## src/rtl/nonce_ctrl.sv

```systemverilog
// Nonce search controller: walks an inclusive nonce range through an external
// hash core and stops on the first hash whose two top bytes are below target.
module nonce_ctrl #(
   parameter int unsigned WDOG_CYCLES = 256
) (
   input  logic        clk,
   input  logic        reset_L,
   input  logic        start,
   input  logic        abort,
   input  logic [31:0] nonce_start,
   input  logic [31:0] nonce_end,
   input  logic [7:0]  target,
   output logic        hash_start,
   output logic [31:0] hash_nonce,
   input  logic        hash_done,
   input  logic [23:0] H,
   output logic        busy,
   output logic        done,
   output logic        valid,
   output logic        timeout,
   output logic [31:0] nonce_valido,
   output logic [23:0] bounty
);

   localparam int unsigned WW = (WDOG_CYCLES > 1) ? $clog2(WDOG_CYCLES) : 1;
   localparam logic [WW-1:0] WDOG_MAX = WW'(WDOG_CYCLES - 1);

   typedef enum logic [2:0] {
      IDLE, ISSUE, WAIT, CHECK, FIN
   } state_t;

   state_t        state_q, state_d;
   logic [31:0]   nonce_q, nonce_d;
   logic [31:0]   end_q, end_d;
   logic [7:0]    target_q, target_d;
   logic [23:0]   h_q, h_d;
   logic [WW-1:0] wdog_q, wdog_d;
   logic          valid_q, valid_d;
   logic          timeout_q, timeout_d;
   logic [31:0]   nv_q, nv_d;
   logic [23:0]   bounty_q, bounty_d;
   logic          pass;

   assign pass = (h_q[23:16] < target_q) && (h_q[15:8] < target_q);

   always_ff @(posedge clk or negedge reset_L) begin
      if (!reset_L) begin
         state_q   <= IDLE;
         nonce_q   <= '0;
         end_q     <= '0;
         target_q  <= '0;
         h_q       <= '0;
         wdog_q    <= '0;
         valid_q   <= 1'b0;
         timeout_q <= 1'b0;
         nv_q      <= '0;
         bounty_q  <= '0;
      end else begin
         state_q   <= state_d;
         nonce_q   <= nonce_d;
         end_q     <= end_d;
         target_q  <= target_d;
         h_q       <= h_d;
         wdog_q    <= wdog_d;
         valid_q   <= valid_d;
         timeout_q <= timeout_d;
         nv_q      <= nv_d;
         bounty_q  <= bounty_d;
      end
   end

   always_comb begin
      state_d   = state_q;
      nonce_d   = nonce_q;
      end_d     = end_q;
      target_d  = target_q;
      h_d       = h_q;
      wdog_d    = wdog_q;
      valid_d   = valid_q;
      timeout_d = timeout_q;
      nv_d      = nv_q;
      bounty_d  = bounty_q;
      case (state_q)
         IDLE: begin
            if (start) begin
               nonce_d   = nonce_start;
               end_d     = nonce_end;
               target_d  = target;
               valid_d   = 1'b0;
               timeout_d = 1'b0;
               nv_d      = '0;
               bounty_d  = '0;
               state_d   = (nonce_start > nonce_end) ? FIN : ISSUE;
            end
         end
         ISSUE: begin
            if (abort) begin
               valid_d = 1'b0;
               state_d = IDLE;
            end else begin
               wdog_d  = '0;
               state_d = WAIT;
            end
         end
         WAIT: begin
            // abort outranks a result arriving in the same cycle
            if (abort) begin
               valid_d = 1'b0;
               state_d = IDLE;
            end else if (hash_done) begin
               h_d     = H;
               state_d = CHECK;
            end else if (wdog_q == WDOG_MAX) begin
               timeout_d = 1'b1;
               state_d   = FIN;
            end else begin
               wdog_d = wdog_q + WW'(1);
            end
         end
         CHECK: begin
            if (abort) begin
               valid_d = 1'b0;
               state_d = IDLE;
            end else if (pass) begin
               nv_d     = nonce_q;
               bounty_d = h_q;
               valid_d  = 1'b1;
               state_d  = FIN;
            end else if (nonce_q == end_q) begin
               state_d = FIN;
            end else begin
               nonce_d = nonce_q + 32'd1;
               state_d = ISSUE;
            end
         end
         FIN:     state_d = IDLE;
         default: state_d = IDLE;
      endcase
   end

   assign hash_start   = (state_q == ISSUE);
   assign hash_nonce   = nonce_q;
   assign busy         = (state_q != IDLE);
   assign done         = (state_q == FIN);
   assign valid        = valid_q;
   assign timeout      = timeout_q;
   assign nonce_valido = nv_q;
   assign bounty       = bounty_q;

endmodule

```

## config.mk

```make
export PLATFORM = ihp-sg13g2
export DESIGN_NAME = nonce_ctrl
export DESIGN_NICKNAME = d
export VERILOG_FILES = /design/src/rtl/nonce_ctrl.sv
export SDC_FILE = /design/constraint.sdc
export NUM_CORES = 1
export LEC_CHECK = 0
export ABC_AREA = 0
export BUFFER_PORTS_ARGS = -buffer_cell sg13g2_buf_2
export CAP_MARGIN = 15
export CORE_MARGIN = 30
export CORE_UTILIZATION = 60
export DETAILED_ROUTE_END_ITERATION = 16
export PLACE_DENSITY = 0.95
export RECOVER_POWER = 25
export SETUP_SLACK_MARGIN = 0.2
export SLEW_MARGIN = 25
export SYNTH_ARGS = -nofsm -noshare
export SYNTH_HDL_FRONTEND = slang
export SYNTH_SLANG_ARGS = --single-unit
export TNS_END_PERCENT = 5
```

## constraint.sdc

```tcl
create_clock -name clk -period 2.6 [get_ports clk]
set_input_delay 0.65 -clock clk [delete_from_list [all_inputs] [get_ports clk]]
set_output_delay 0.65 -clock clk [all_outputs]
set_load 0.005 [all_outputs]
```

; ---- After elaboration in Yosys (flattened, before gate mapping)
; Index checks and enable logic that the tools add are counted.
[word_totals]
input_bits = 101
mem_bits_ro = 0
elab_cells = 88
mem_bits_rw = 0
latchBits = 0
reg_bits = 165
n_memories = 0
[classes]
n_mux = 37
reduce_logical = 16
add_sub_neg = 2
n_div = 0
n_bitwise = 1
order_cmp = 3
n_eq_ne = 19
n_mul = 0
shift = 0
[ops]
columns = cell, n
row1 = 32-bit two-way mux, 7
row2 = 32-bit one-hot mux with 2 select lines, 2
row3 = 24-bit two-way mux, 3
row4 = 24-bit one-hot mux with 2 select lines, 1
row5 = 32-bit by 1-bit adder with 32-bit output (second input constant), 1
row6 = 32-bit == test, 1
row7 = 32-bit greater-than comparator, 1
row8 = 8-bit two-way mux, 4
row9 = 3-bit two-way mux, 8
row10 = 2-bit inequality test (second input constant), 10
row11 = 8-bit < comparator, 2
row12 = 8-bit one-hot mux with 2 select lines, 1
row13 = 5-bit AND reduction, 3
row14 = 3-bit one-hot mux with 4 select lines, 1
row15 = 8-bit by 1-bit adder with 8-bit output (second input constant), 1
row16 = 8-bit == test (second input constant), 1
row17 = 4-bit AND reduction, 2
row18 = 1-bit two-way mux, 7
row19 = 3-bit by 2-bit == test with 1-bit output (second input constant), 2
row20 = 2-bit nonzero test, 3
row21 = 3-bit nonzero test, 2
row22 = 4-bit inequality test (second input constant), 1
row23 = 2-bit AND reduction, 2
row24 = 3-bit by 1-bit == test with 1-bit output (second input constant), 1
row25 = other kinds (11), 11

; ---- Logic depth before layout (Yosys ltp)
; Gate-level depths: netlist (run 1).
[logic_depth]
depth_word = 5
ltp_mapped = 13

; ---- Worst setup path before layout (run 1)
; Ideal clock, no wire load.
[synth_timing]
kind = input port to flip-flop
startpoint = input port nonce_end[28]
endpoint = register state_q[2]
stages = 8
t_arrival_ps = 1612
slack_ps = 871
n_path_buf = 0
cell_sequence = xor2_1 > nor4_1 > nand4_1 > nor4_1 > and3_1 > nand2_1 > a22oi_1 > a21o_1
[synth_between]
elab_chain_len = 4
[synth_lines]
columns = element, line_no
row1 = from (decl), 11  ; input logic [31:0] nonce_end,
row2 = 32-bit greater-than comparator, 93  ; state_d = (nonce_start > nonce_end) ? FIN : ISSUE;
row3 = 3-bit two-way mux, 93
row4 = 3-bit two-way mux, 85  ; if (start) begin
row5 = 3-bit one-hot mux with 4 select lines, 83  ; case (state_q)
row6 = to (signal assigned), 59  ; state_q <= state_d;
row7 = to (decl), 32  ; state_t state_q, state_d;
; No other way between the ends. The select of a mux whose other input is x is not followed.
; A chain may end at the register's enable or synchronous reset.

; ---- Worst setup path in the final report (run 1)
[layout_timing]
startpoint = register h_q[22]
endpoint = register bounty_q[11] (netlist: bounty[11])
[layout_between]
elab_chain_len = 4
[layout_lines]
columns = element, line_no
row1 = from (decl), 36  ; logic [23:0] h_q, h_d;
row2 = from (signal assigned), 52  ; h_q <= '0;
row3 = from (signal assigned), 63  ; h_q <= h_d;
row4 = 8-bit < comparator, 44  ; assign pass = (h_q[23:16] < target_q) && (h_q[15:8] < target_q);
row5 = 1-bit logical AND, 44
row6 = 2-bit inequality test (no line), -
row7 = 4-bit AND reduction (no line), -
row8 = to (signal assigned), 68  ; bounty_q <= bounty_d;
row9 = to (decl), 41  ; logic [23:0] bounty_q, bounty_d;
; No other way between the ends.

==> results of run 1 <==
registers in the layout, summed over array words and instances (netlist names):
name and count:
bounty 24, end_q 32, h_q 24, hash_nonce 32, nonce_valido 32, state_q 3
target_q 8, timeout 1, valid 1, wdog_q 8
worst max-delay path: cells and delay by family (launching register included):
kind / cells / cell delay (ns)
buffers and inverters: 4 / 0.59
AND/OR/NAND/NOR: 2 / 0.31
flip-flops: 1 / 0.19
AO/OA/AOI/OAI: 4 / 0.88
power breakdown:
part	switching, W	total (W)	internal [W]
clock network	0.000849	0.00268	0.00183
registers	0.000626	0.00512	0.00449
logic	0.00113	0.00208	0.000946
final cells by class:
cell class	count	area, um^2	share of cell area
Sequential cell	165	8080	0.428
Multi-Input combinational cell	610	6370	0.337
Timing Repair Buffer	277	2370	0.125
Clock buffer	49	1500	0.0796
Inverter	98	533	0.0282
Clock inverter	5	27.2	0.00144
cells in the final DEF (no fill, tap or decap), types with 6 or more instances in the layout:
cell type,n
buf_8,33
nor2_1,53
a21oi_1,38
buf_16,16
a21o_1,6
buf_1,81
nand3_1,25
nor3_1,19
nand2_1,64
xnor2_1,41
a221oi_1,8
nand2b_1,35
buf_2,196
mux2_1,45
xor2_1,12
nor4_1,10
o21ai_1,86
and2_1,21
nor2b_1,15
nand4_1,24
dfrbpq_1,165
inv_1,103
a22oi_1,87
or2_1,6
cells by family after synthesis:
family / synth area share
and+or+nand+nor: 0.160
AOI/OAI and AO/OA: 0.143
buffers and inverters: 0.0847
DFF: 0.512
xor gates and xnor gates: 0.0487
muxes: 0.0517
stage by stage:
step / instances / worst slack (ns) / utilization / power, W
after floorplan: 946 / 0.871 / - / 0.00643
after global placement: 1150 / 0.621 / 0.676 / 0.00705
after detailed placement: 1150 / 0.553 / 0.676 / 0.00715
after CTS: 1204 / 0.561 / 0.736 / 0.00986
after global routing: 1204 / 0.318 / 0.735 / 0.0103
final: 1204 / 0.524 / 0.735 / 0.00988
layer usage:
layer | vias to the layer above | GRT usage | wire [um]
Metal2 | 3793 | 0.267 | 19400
Metal1 | 3890 | - | -
Metal3 | 488 | 0.170 | 18100
Metal4 | 8 | 0.0110 | 3400
Metal5 | - | 0 | 72
worst max path at each step:
stage                         from                           to  slack (ns)  cells after the start
4_1_cts         h_q[8]$_DFFE_PN0P_       bounty[11]$_DFFE_PN0P_        0.56                     10
3_3_place_gp         nonce_end[28]       state_q[2]$_DFFE_PN0P_        0.62                      9
5_1_grt         h_q[8]$_DFFE_PN0P_  nonce_valido[7]$_DFFE_PN0P_        0.32                     10
6_report       h_q[22]$_DFFE_PN0P_       bounty[11]$_DFFE_PN0P_        0.52                     10
3_5_place_dp                 abort       bounty[16]$_DFFE_PN0P_        0.55                      8
2_1_floorplan        nonce_end[28]       state_q[2]$_DFFE_PN0P_        0.87                      8
==> reports/metrics.cfg, run 1 <==
[floorplan]
die-area_um2=49400
fp.dieH_um=222
io_pins=194
core_um2=25700
rows=42
start_util=0.615
dieWidth_um=222
floorplan.tapcells=0

[synth]
synth_area_leaders=dfrbpq_1 (51%), a22oi_1 (6.0%), mux2_1 (5.2%), o21ai_1 (4.9%), xnor2_1 (3.8%)
synth.most_common_cell=dfrbpq_1
yosys.cell_types.count=32
yosysWarnings=1
ys_seq_elements=165
synth-main-ff-cell=dfrbpq_1
yosysTopAreaCell=dfrbpq_1
yosysSeqAreaShare=0.512
syn_area_per_cell_um2=16.7
synth_area_um2=15800
synth_nets=1047
syn_inst=946
synth_top_area_share=0.512
ys_top_cells_by_count=dfrbpq_1 (165), inv_1 (98), a22oi_1 (87)

[pwr]
ir_worst_vdd_mv=19.7
p_leak_nw=574
pwr_density_cell_nw_per_um2=523

[detailed_routing]
ant_nets=0
viasPerCell=6.79
drc_errors=0
wirelength_mm=41.0
drt_iter0_drc=744
wl_per_cell_um=34.1
vias=8179
dr.pass1.iters=5

[timing]
worstMarginPinSlew_ns=0.728
rsz0062_at_grt=false
setup_violations=0
hold_slack_ns=0.295
slew_viol_final=0
finClkSkew_ns=0.0440
finalSetupTns_ns=0
max_freq_mhz=482
finalHoldViolations=0
drv_fanout=1
layout_min_cycle_time_ns=2.08
relSlewSlack=0.710
min_period_over_period=0.798

[cts]
postCtsHoldBufs=0
cts_buffers=49
clk_transition_reported_paths_ns=0.03
cts_resized=0
clkLatencyLatePin_ns=0.39
htree_levels=5
cts-root-buf=buf_8
cts_sinks=165
cts_tree=built
post-cts-setup-buffers=0
cts_buffer_depth=3

[global_route]
antenna_found_initial=0
grt_pass1_vias=8104
grt_overflow=0
grt_start_max_net_pins=17
grt.total_usage=0.109
grt_pass1_wl_mm=60.9

[min_path]
holdCritPathClass=reg2reg
whs_path_depth=2
holdPathEnd=end_q[21]$_DFFE_PN0P_
min_from=end_q[21]$_DFFE_PN0P_

[outcome]
violations=max-fanout violations
run_status=finished with violations

[critical_path]
path_class=reg2reg
cp_slowest_stage_delay_ns=0.48
crit_path_max_fanout=8
r2r-end=bounty[11]$_DFFE_PN0P_
reg2reg_depth=10
crit_chain=inv_1, a221oi_1, and2_1, o21ai_1, and4_1, o21ai_1, buf_1, buf_1, a22oi_1, inv_1
cp_slowest_cell=o21ai_1
r2r-start=h_q[22]$_DFFE_PN0P_
end_kind=register
required_ns=2.86
r2r_slack_ns=0.52
arrival_ns=2.34
cp-start-kind=register

[cells_and_area]
drive_gt1_frac=0.205
area_growth_pct=19.6
design_area_um2=18900
fill_cells=1065
final_nets=1302
n_antenna_cell=0

[job]
cap_violations=0

[placed_design]
dp_hpwl_mm=32.1
port_buffers=193
place_area_um2=17400
globalplace.congestion=0.575

(Power assumes the default switching activity.)
==> run 2: changes to the inputs <==
- CORE_UTILIZATION: 60 -> 50
- PLACE_DENSITY: 0.95 -> 0.85
- clock period: 2.6 -> 1.8 ns (I/O delays scaled with it)
==> run 2 against run 1 <==
Against the previous run: the flow still finishes with violations (max-fanout violations); maximum frequency up 28%; sequential power up 41%; setup slack worse by 0.35 ns; clock skew down 0.034 ns; die area up 14%; wire length up 2.4%; clock power up 44%; non-clock buffer count up 94; combinational power up 78%; critical path depth unchanged; final area up 5.0%; via count up 1.6%; critical path type unchanged.
==> reports/metrics.cfg, run 2 (same netlist as run 1, synthesis figures left out) <==
[detailed_routing]
vias=8310
dr.pass1.iters=5
drc_errors=0
viasPerCell=6.40
wirelength_mm=42.0
ant_nets=0
wl_per_cell_um=32.4
drt_iter0_drc=603

[critical_path]
arrival_ns=1.86
r2r-end=hash_nonce[5]$_DFFE_PN0P_
path_class=reg2reg
reg2reg_depth=10
cp-start-kind=register
r2r_slack_ns=0.17
crit_path_max_fanout=8
r2r-start=end_q[25]$_DFFE_PN0P_
critPathCapture=hash_nonce[5]$_DFFE_PN0P_
end_kind=register
startpoint=end_q[25]$_DFFE_PN0P_
required_ns=2.03

[floorplan]
floorplan.tapcells=0
io_pins=194
rows=46
fp.dieH_um=238
start_util=0.513
core_um2=30800
die-area_um2=56500
dieWidth_um=238

[job]
cap_violations=0

[cells_and_area]
n_antenna_cell=0
fill_cells=1460
layout_commonest_cell=buf_2
final_nets=1396
design_area_um2=19800
final_cell_mix=buf_2 (212), buf_1 (148), dfrbpq_1 (147)
area_growth_pct=25.6
drive_gt1_frac=0.235

[timing]
rsz0062_at_grt=true
layout_min_cycle_time_ns=1.63
max_freq_mhz=615
slew_viol_final=0
hold_slack_ns=0.245
worstMarginPinSlew_ns=0.270
setup_violations=0
drv_fanout=1
finClkSkew_ns=0.00954
min_period_over_period=0.903
relSlewSlack=0.893
finalHoldViolations=0

[global_route]
grt_start_max_net_pins=17
grt_overflow=0
grt_pass1_wl_mm=61.4
antenna_found_initial=0
grt.total_usage=0.0944
grt_pass1_vias=8070

[pwr]
ir_worst_vdd_mv=8.57
p_leak_nw=840
p_total_w=0.0148
pwr_density_cell_nw_per_um2=744

[outcome]
run_status=finished with violations
violations=max-fanout violations

[placed_design]
globalplace.congestion=0.582
place_area_um2=17800
port_buffers=193
dp_hpwl_mm=33.4

[cts]
cts_sinks=165
cts_buffers=49
cts_tree=built
cts-root-buf=buf_8
clkLatencyLatePin_ns=0.37
htree_levels=5
cts_buffer_depth=3
clk_transition_reported_paths_ns=0.03

[min_path]
holdCritPathClass=in2reg

## run 2: cell count changes in the layout (fill, tap and decap cells not counted), moves of 3 or more
cell and delta:
nor3_2 +3, dfrbpq_1 -18, buf_1 +67, nor3_1 -3, buf_4 +7, buf_2 +16, dfrbpq_2 +18, buf_8 +3
## run 2: worst min-delay path by stage
stage | startpoint | end | slack [ns] | cells past startpoint
global placement | end_q[21]$_DFFE_PN0P_ | end_q[21]$_DFFE_PN0P_ | 0.28 | 2
floorplan | timeout$_DFFE_PN0P_ | timeout$_DFFE_PN0P_ | 0.27 | 2
detailed placement | end_q[9]$_DFFE_PN0P_ | end_q[9]$_DFFE_PN0P_ | 0.29 | 2
finish | H[13] | h_q[13]$_DFFE_PN0P_ | 0.24 | 3
global route | H[14] | h_q[14]$_DFFE_PN0P_ | 0.23 | 3
CTS | H[13] | h_q[13]$_DFFE_PN0P_ | 0.22 | 3
## run 2: critical path, cell delays in order, from the launching register on
cell and delay (ns):
dfrbpq_1 0.20, xnor2_1 0.18, nand4_1 0.23, nor4_2 0.17
nand2_2 0.09, buf_1 0.11, nand2_1 0.07, o21ai_1 0.12
buf_4 0.12, buf_2 0.12, a22oi_1 0.09
## run 2: area by class of cell
type	instances	area, um^2	share of cell area
inverter	98	533	0.0269
clock buffer	49	1500	0.0758
sequential	165	8120	0.409
clock inverter	5	27.2	0.00137
timing repair buffer	371	3220	0.162
multi-input combinational	610	6440	0.325
## run 2: metrics by stage
step                instances  setup TNS (ns)   util  setup WS, ns
floorplan                 946               0      -         0.243
global placement         1204               0  0.579        0.0259
detailed placement       1204         -0.0463  0.579       -0.0463
CTS                      1264               0  0.631         0.140
global route             1298               0  0.644        0.0476
finish                   1298               0  0.644         0.175
## run 2: repair_timing
item / 4_1_cts / 5_1_grt
setup endpoints to repair: 81 / 105
resized for setup: 9 / 43
hold buffers: 0 / 0
setup buffers: 6 / 34
pin swaps: 10 / 30
## run 2: routing by layer
layer,routed length [um],GRT usage,vias to the layer above,part of all wire
Metal5,0,0,-,0
Metal4,2290,0.00325,0,0.054
Metal3,19200,0.154,398,0.46
Metal2,20500,0.228,3828,0.49
Metal1,-,-,4084,-
## run 2: report_power, final
part,total [W],internal [W],switching [W]
combinational,0.00370,0.00167,0.00203
sequential,0.00720,0.00653,0.000669
clock,0.00385,0.00264,0.00121
==> run 3: changes to the inputs <==
- ABC_AREA: 0 -> not set
- BUFFER_PORTS_ARGS: -buffer_cell sg13g2_buf_2 -> -buffer_cell sg13g2_buf_4
==> run 3 against run 2 <==
Against the previous run: the flow still finishes with violations (max-fanout violations); sequential cell count is the same; global-route usage up 0.18 points; via count about the same; critical path depth is the same; setup slack improved by 0.052 ns; clock skew shrank 0.0010 ns; cell count down 1.4%; clock power is essentially flat; sequential share of layout area decreased by 1.8 points; die area unchanged; critical endpoint is now hash_nonce[3]$_DFFE_PN0P_.
==> reports/metrics.cfg, run 3 (same netlist as run 1, synthesis figures left out) <==
[outcome]
run_status=finished with violations
violations=max-fanout violations

[global_route]
grt_pass1_vias=8230
antenna_found_initial=0
grt.total_usage=0.0961
grt_overflow=0
grt_pass1_wl_mm=62.4
grt_start_max_net_pins=17

[placed_design]
globalplace.congestion=0.578
dpl.cell_count=1207
port_buffers=193
place_area_um2=18900
dp_hpwl_mm=33.8

[detailed_routing]
ant_nets=0
top_layer=Metal5
wl_per_cell_um=33.1
vias=8304
wl_metal2_mm=20.4
wirelength_mm=42.3
viasPerCell=6.49
wl_metal3_mm=19.5
drt_iter0_drc=674
dr.pass1.iters=5
wl_metal4_mm=2.44
drc_errors=0

[cells_and_area]
drive_gt1_frac=0.239
layout_commonest_cell=buf_4
fill_cells=1407
final_cell_mix=buf_4 (200), dfrbpq_1 (152), buf_1 (125)
sequential_cell_area_um2=8110
multi_input_area_um2=6440
area_growth_pct=31.2
n_antenna_cell=0
stdcell_count=1280
design_area_um2=20700
final_nets=1378

[floorplan]
core_um2=30800
floorplan.tapcells=0
fp.dieH_um=238
rows=46
die-area_um2=56500
start_util=0.513
dieWidth_um=238
io_pins=194

[cts]
cts_buffer_depth=3
clk_transition_reported_paths_ns=0.03
htree_levels=5
clkLatencyLatePin_ns=0.37
cts_buffers=49
cts-root-buf=buf_8
cts_sinks=165
cts_tree=built

[pwr]
ir_worst_vdd_mv=10.7
pwr_density_cell_nw_per_um2=719
p_leak_nw=808

[critical_path]
crit_path_max_fanout=5
end_kind=register
required_ns=2.02
cp-start-kind=register
path_class=reg2reg
arrival_ns=1.80

[timing]
finClkSkew_ns=0.00853
finalHoldViolations=0
max_freq_mhz=636
relSlewSlack=0.895
setup_violations=0
finalSetupTns_ns=0
worstMarginPinSlew_ns=0.264
min_period_over_period=0.874
drv_fanout=1
layout_min_cycle_time_ns=1.57
slew_viol_final=0
rsz0062_at_grt=true

[job]
cap_violations=0

[min_path]
holdCritPathClass=in2reg

run 3: cell count changes in the layout (fill, tap and decap cells not counted), sizes merged:
cell,before,now
buf,420,402
run 3: through the flow:
step	worst slack [ns]	util	hold slack [ns]	total power, W
3_5_place_dp	0.0105	0.614	0.288	0.0108
5_1_grt	0.116	0.673	0.209	0.0155
2_1_floorplan	0.243	-	0.269	0.00928
3_3_place_gp	0.0148	0.614	0.277	0.0106
6_report	0.227	0.673	0.239	0.0149
4_1_cts	0.140	0.665	0.209	0.0147
run 3: power by group:
| group | total (W) | internal, W | switching (W) |
|---|---|---|---|
| Sequential | 0.00724 | 0.00652 | 0.000718 |
| Combinational | 0.00379 | 0.00185 | 0.00195 |
| Clock | 0.00386 | 0.00264 | 0.00122 |
run 3: path summary, 6_finish.rpt:
kind	startpoint	to	slack, ns	cells past startpoint
worst max-delay path	hash_nonce[7]$_DFFE_PN0P_	hash_nonce[3]$_DFFE_PN0P_	0.23	10
worst min-delay path	H[14]	h_q[14]$_DFFE_PN0P_	0.24	3
worst max register to register	hash_nonce[7]$_DFFE_PN0P_	hash_nonce[3]$_DFFE_PN0P_	0.23	10
worst min register to register	timeout$_DFFE_PN0P_	timeout$_DFFE_PN0P_	0.29	2
max in group asynchronous	reset_L	end_q[27]$_DFFE_PN0P_	0.69	4
min in group asynchronous	reset_L	hash_nonce[28]$_DFFE_PN0P_	0.47	1
run 3: layer usage:
layer   up-vias  track usage
Metal1     4046            -
Metal3      400        0.157
Metal2     3854        0.233
Metal4        4      0.00212
Metal5        -            0
run 3: worst max-delay path: stages, from the launching register on:
cell,delay [ns]
dfrbpq_1,0.24
xnor2_1,0.12
nand4_1,0.20
nor4_2,0.19
nand2_2,0.09
buf_2,0.10
nand2_1,0.05
o21ai_1,0.10
buf_2,0.12
buf_4,0.10
a22oi_1,0.11
run 3: what timing repair did:
action	4_1_cts	5_1_grt
setup buffers	4	15
gates cloned	0	0
pin swaps	5	22
resized for setup	1	47
hold buffers	0	0
setup endpoints to repair	40	105
run 3: layout make-up:
cell class	instances	share of cell area
clock buffer	49	0.0726
clock inverter	5	0.00131
inverter	98	0.0257
multi-input combinational	610	0.311
sequential	165	0.391
timing repair buffer	353	0.198
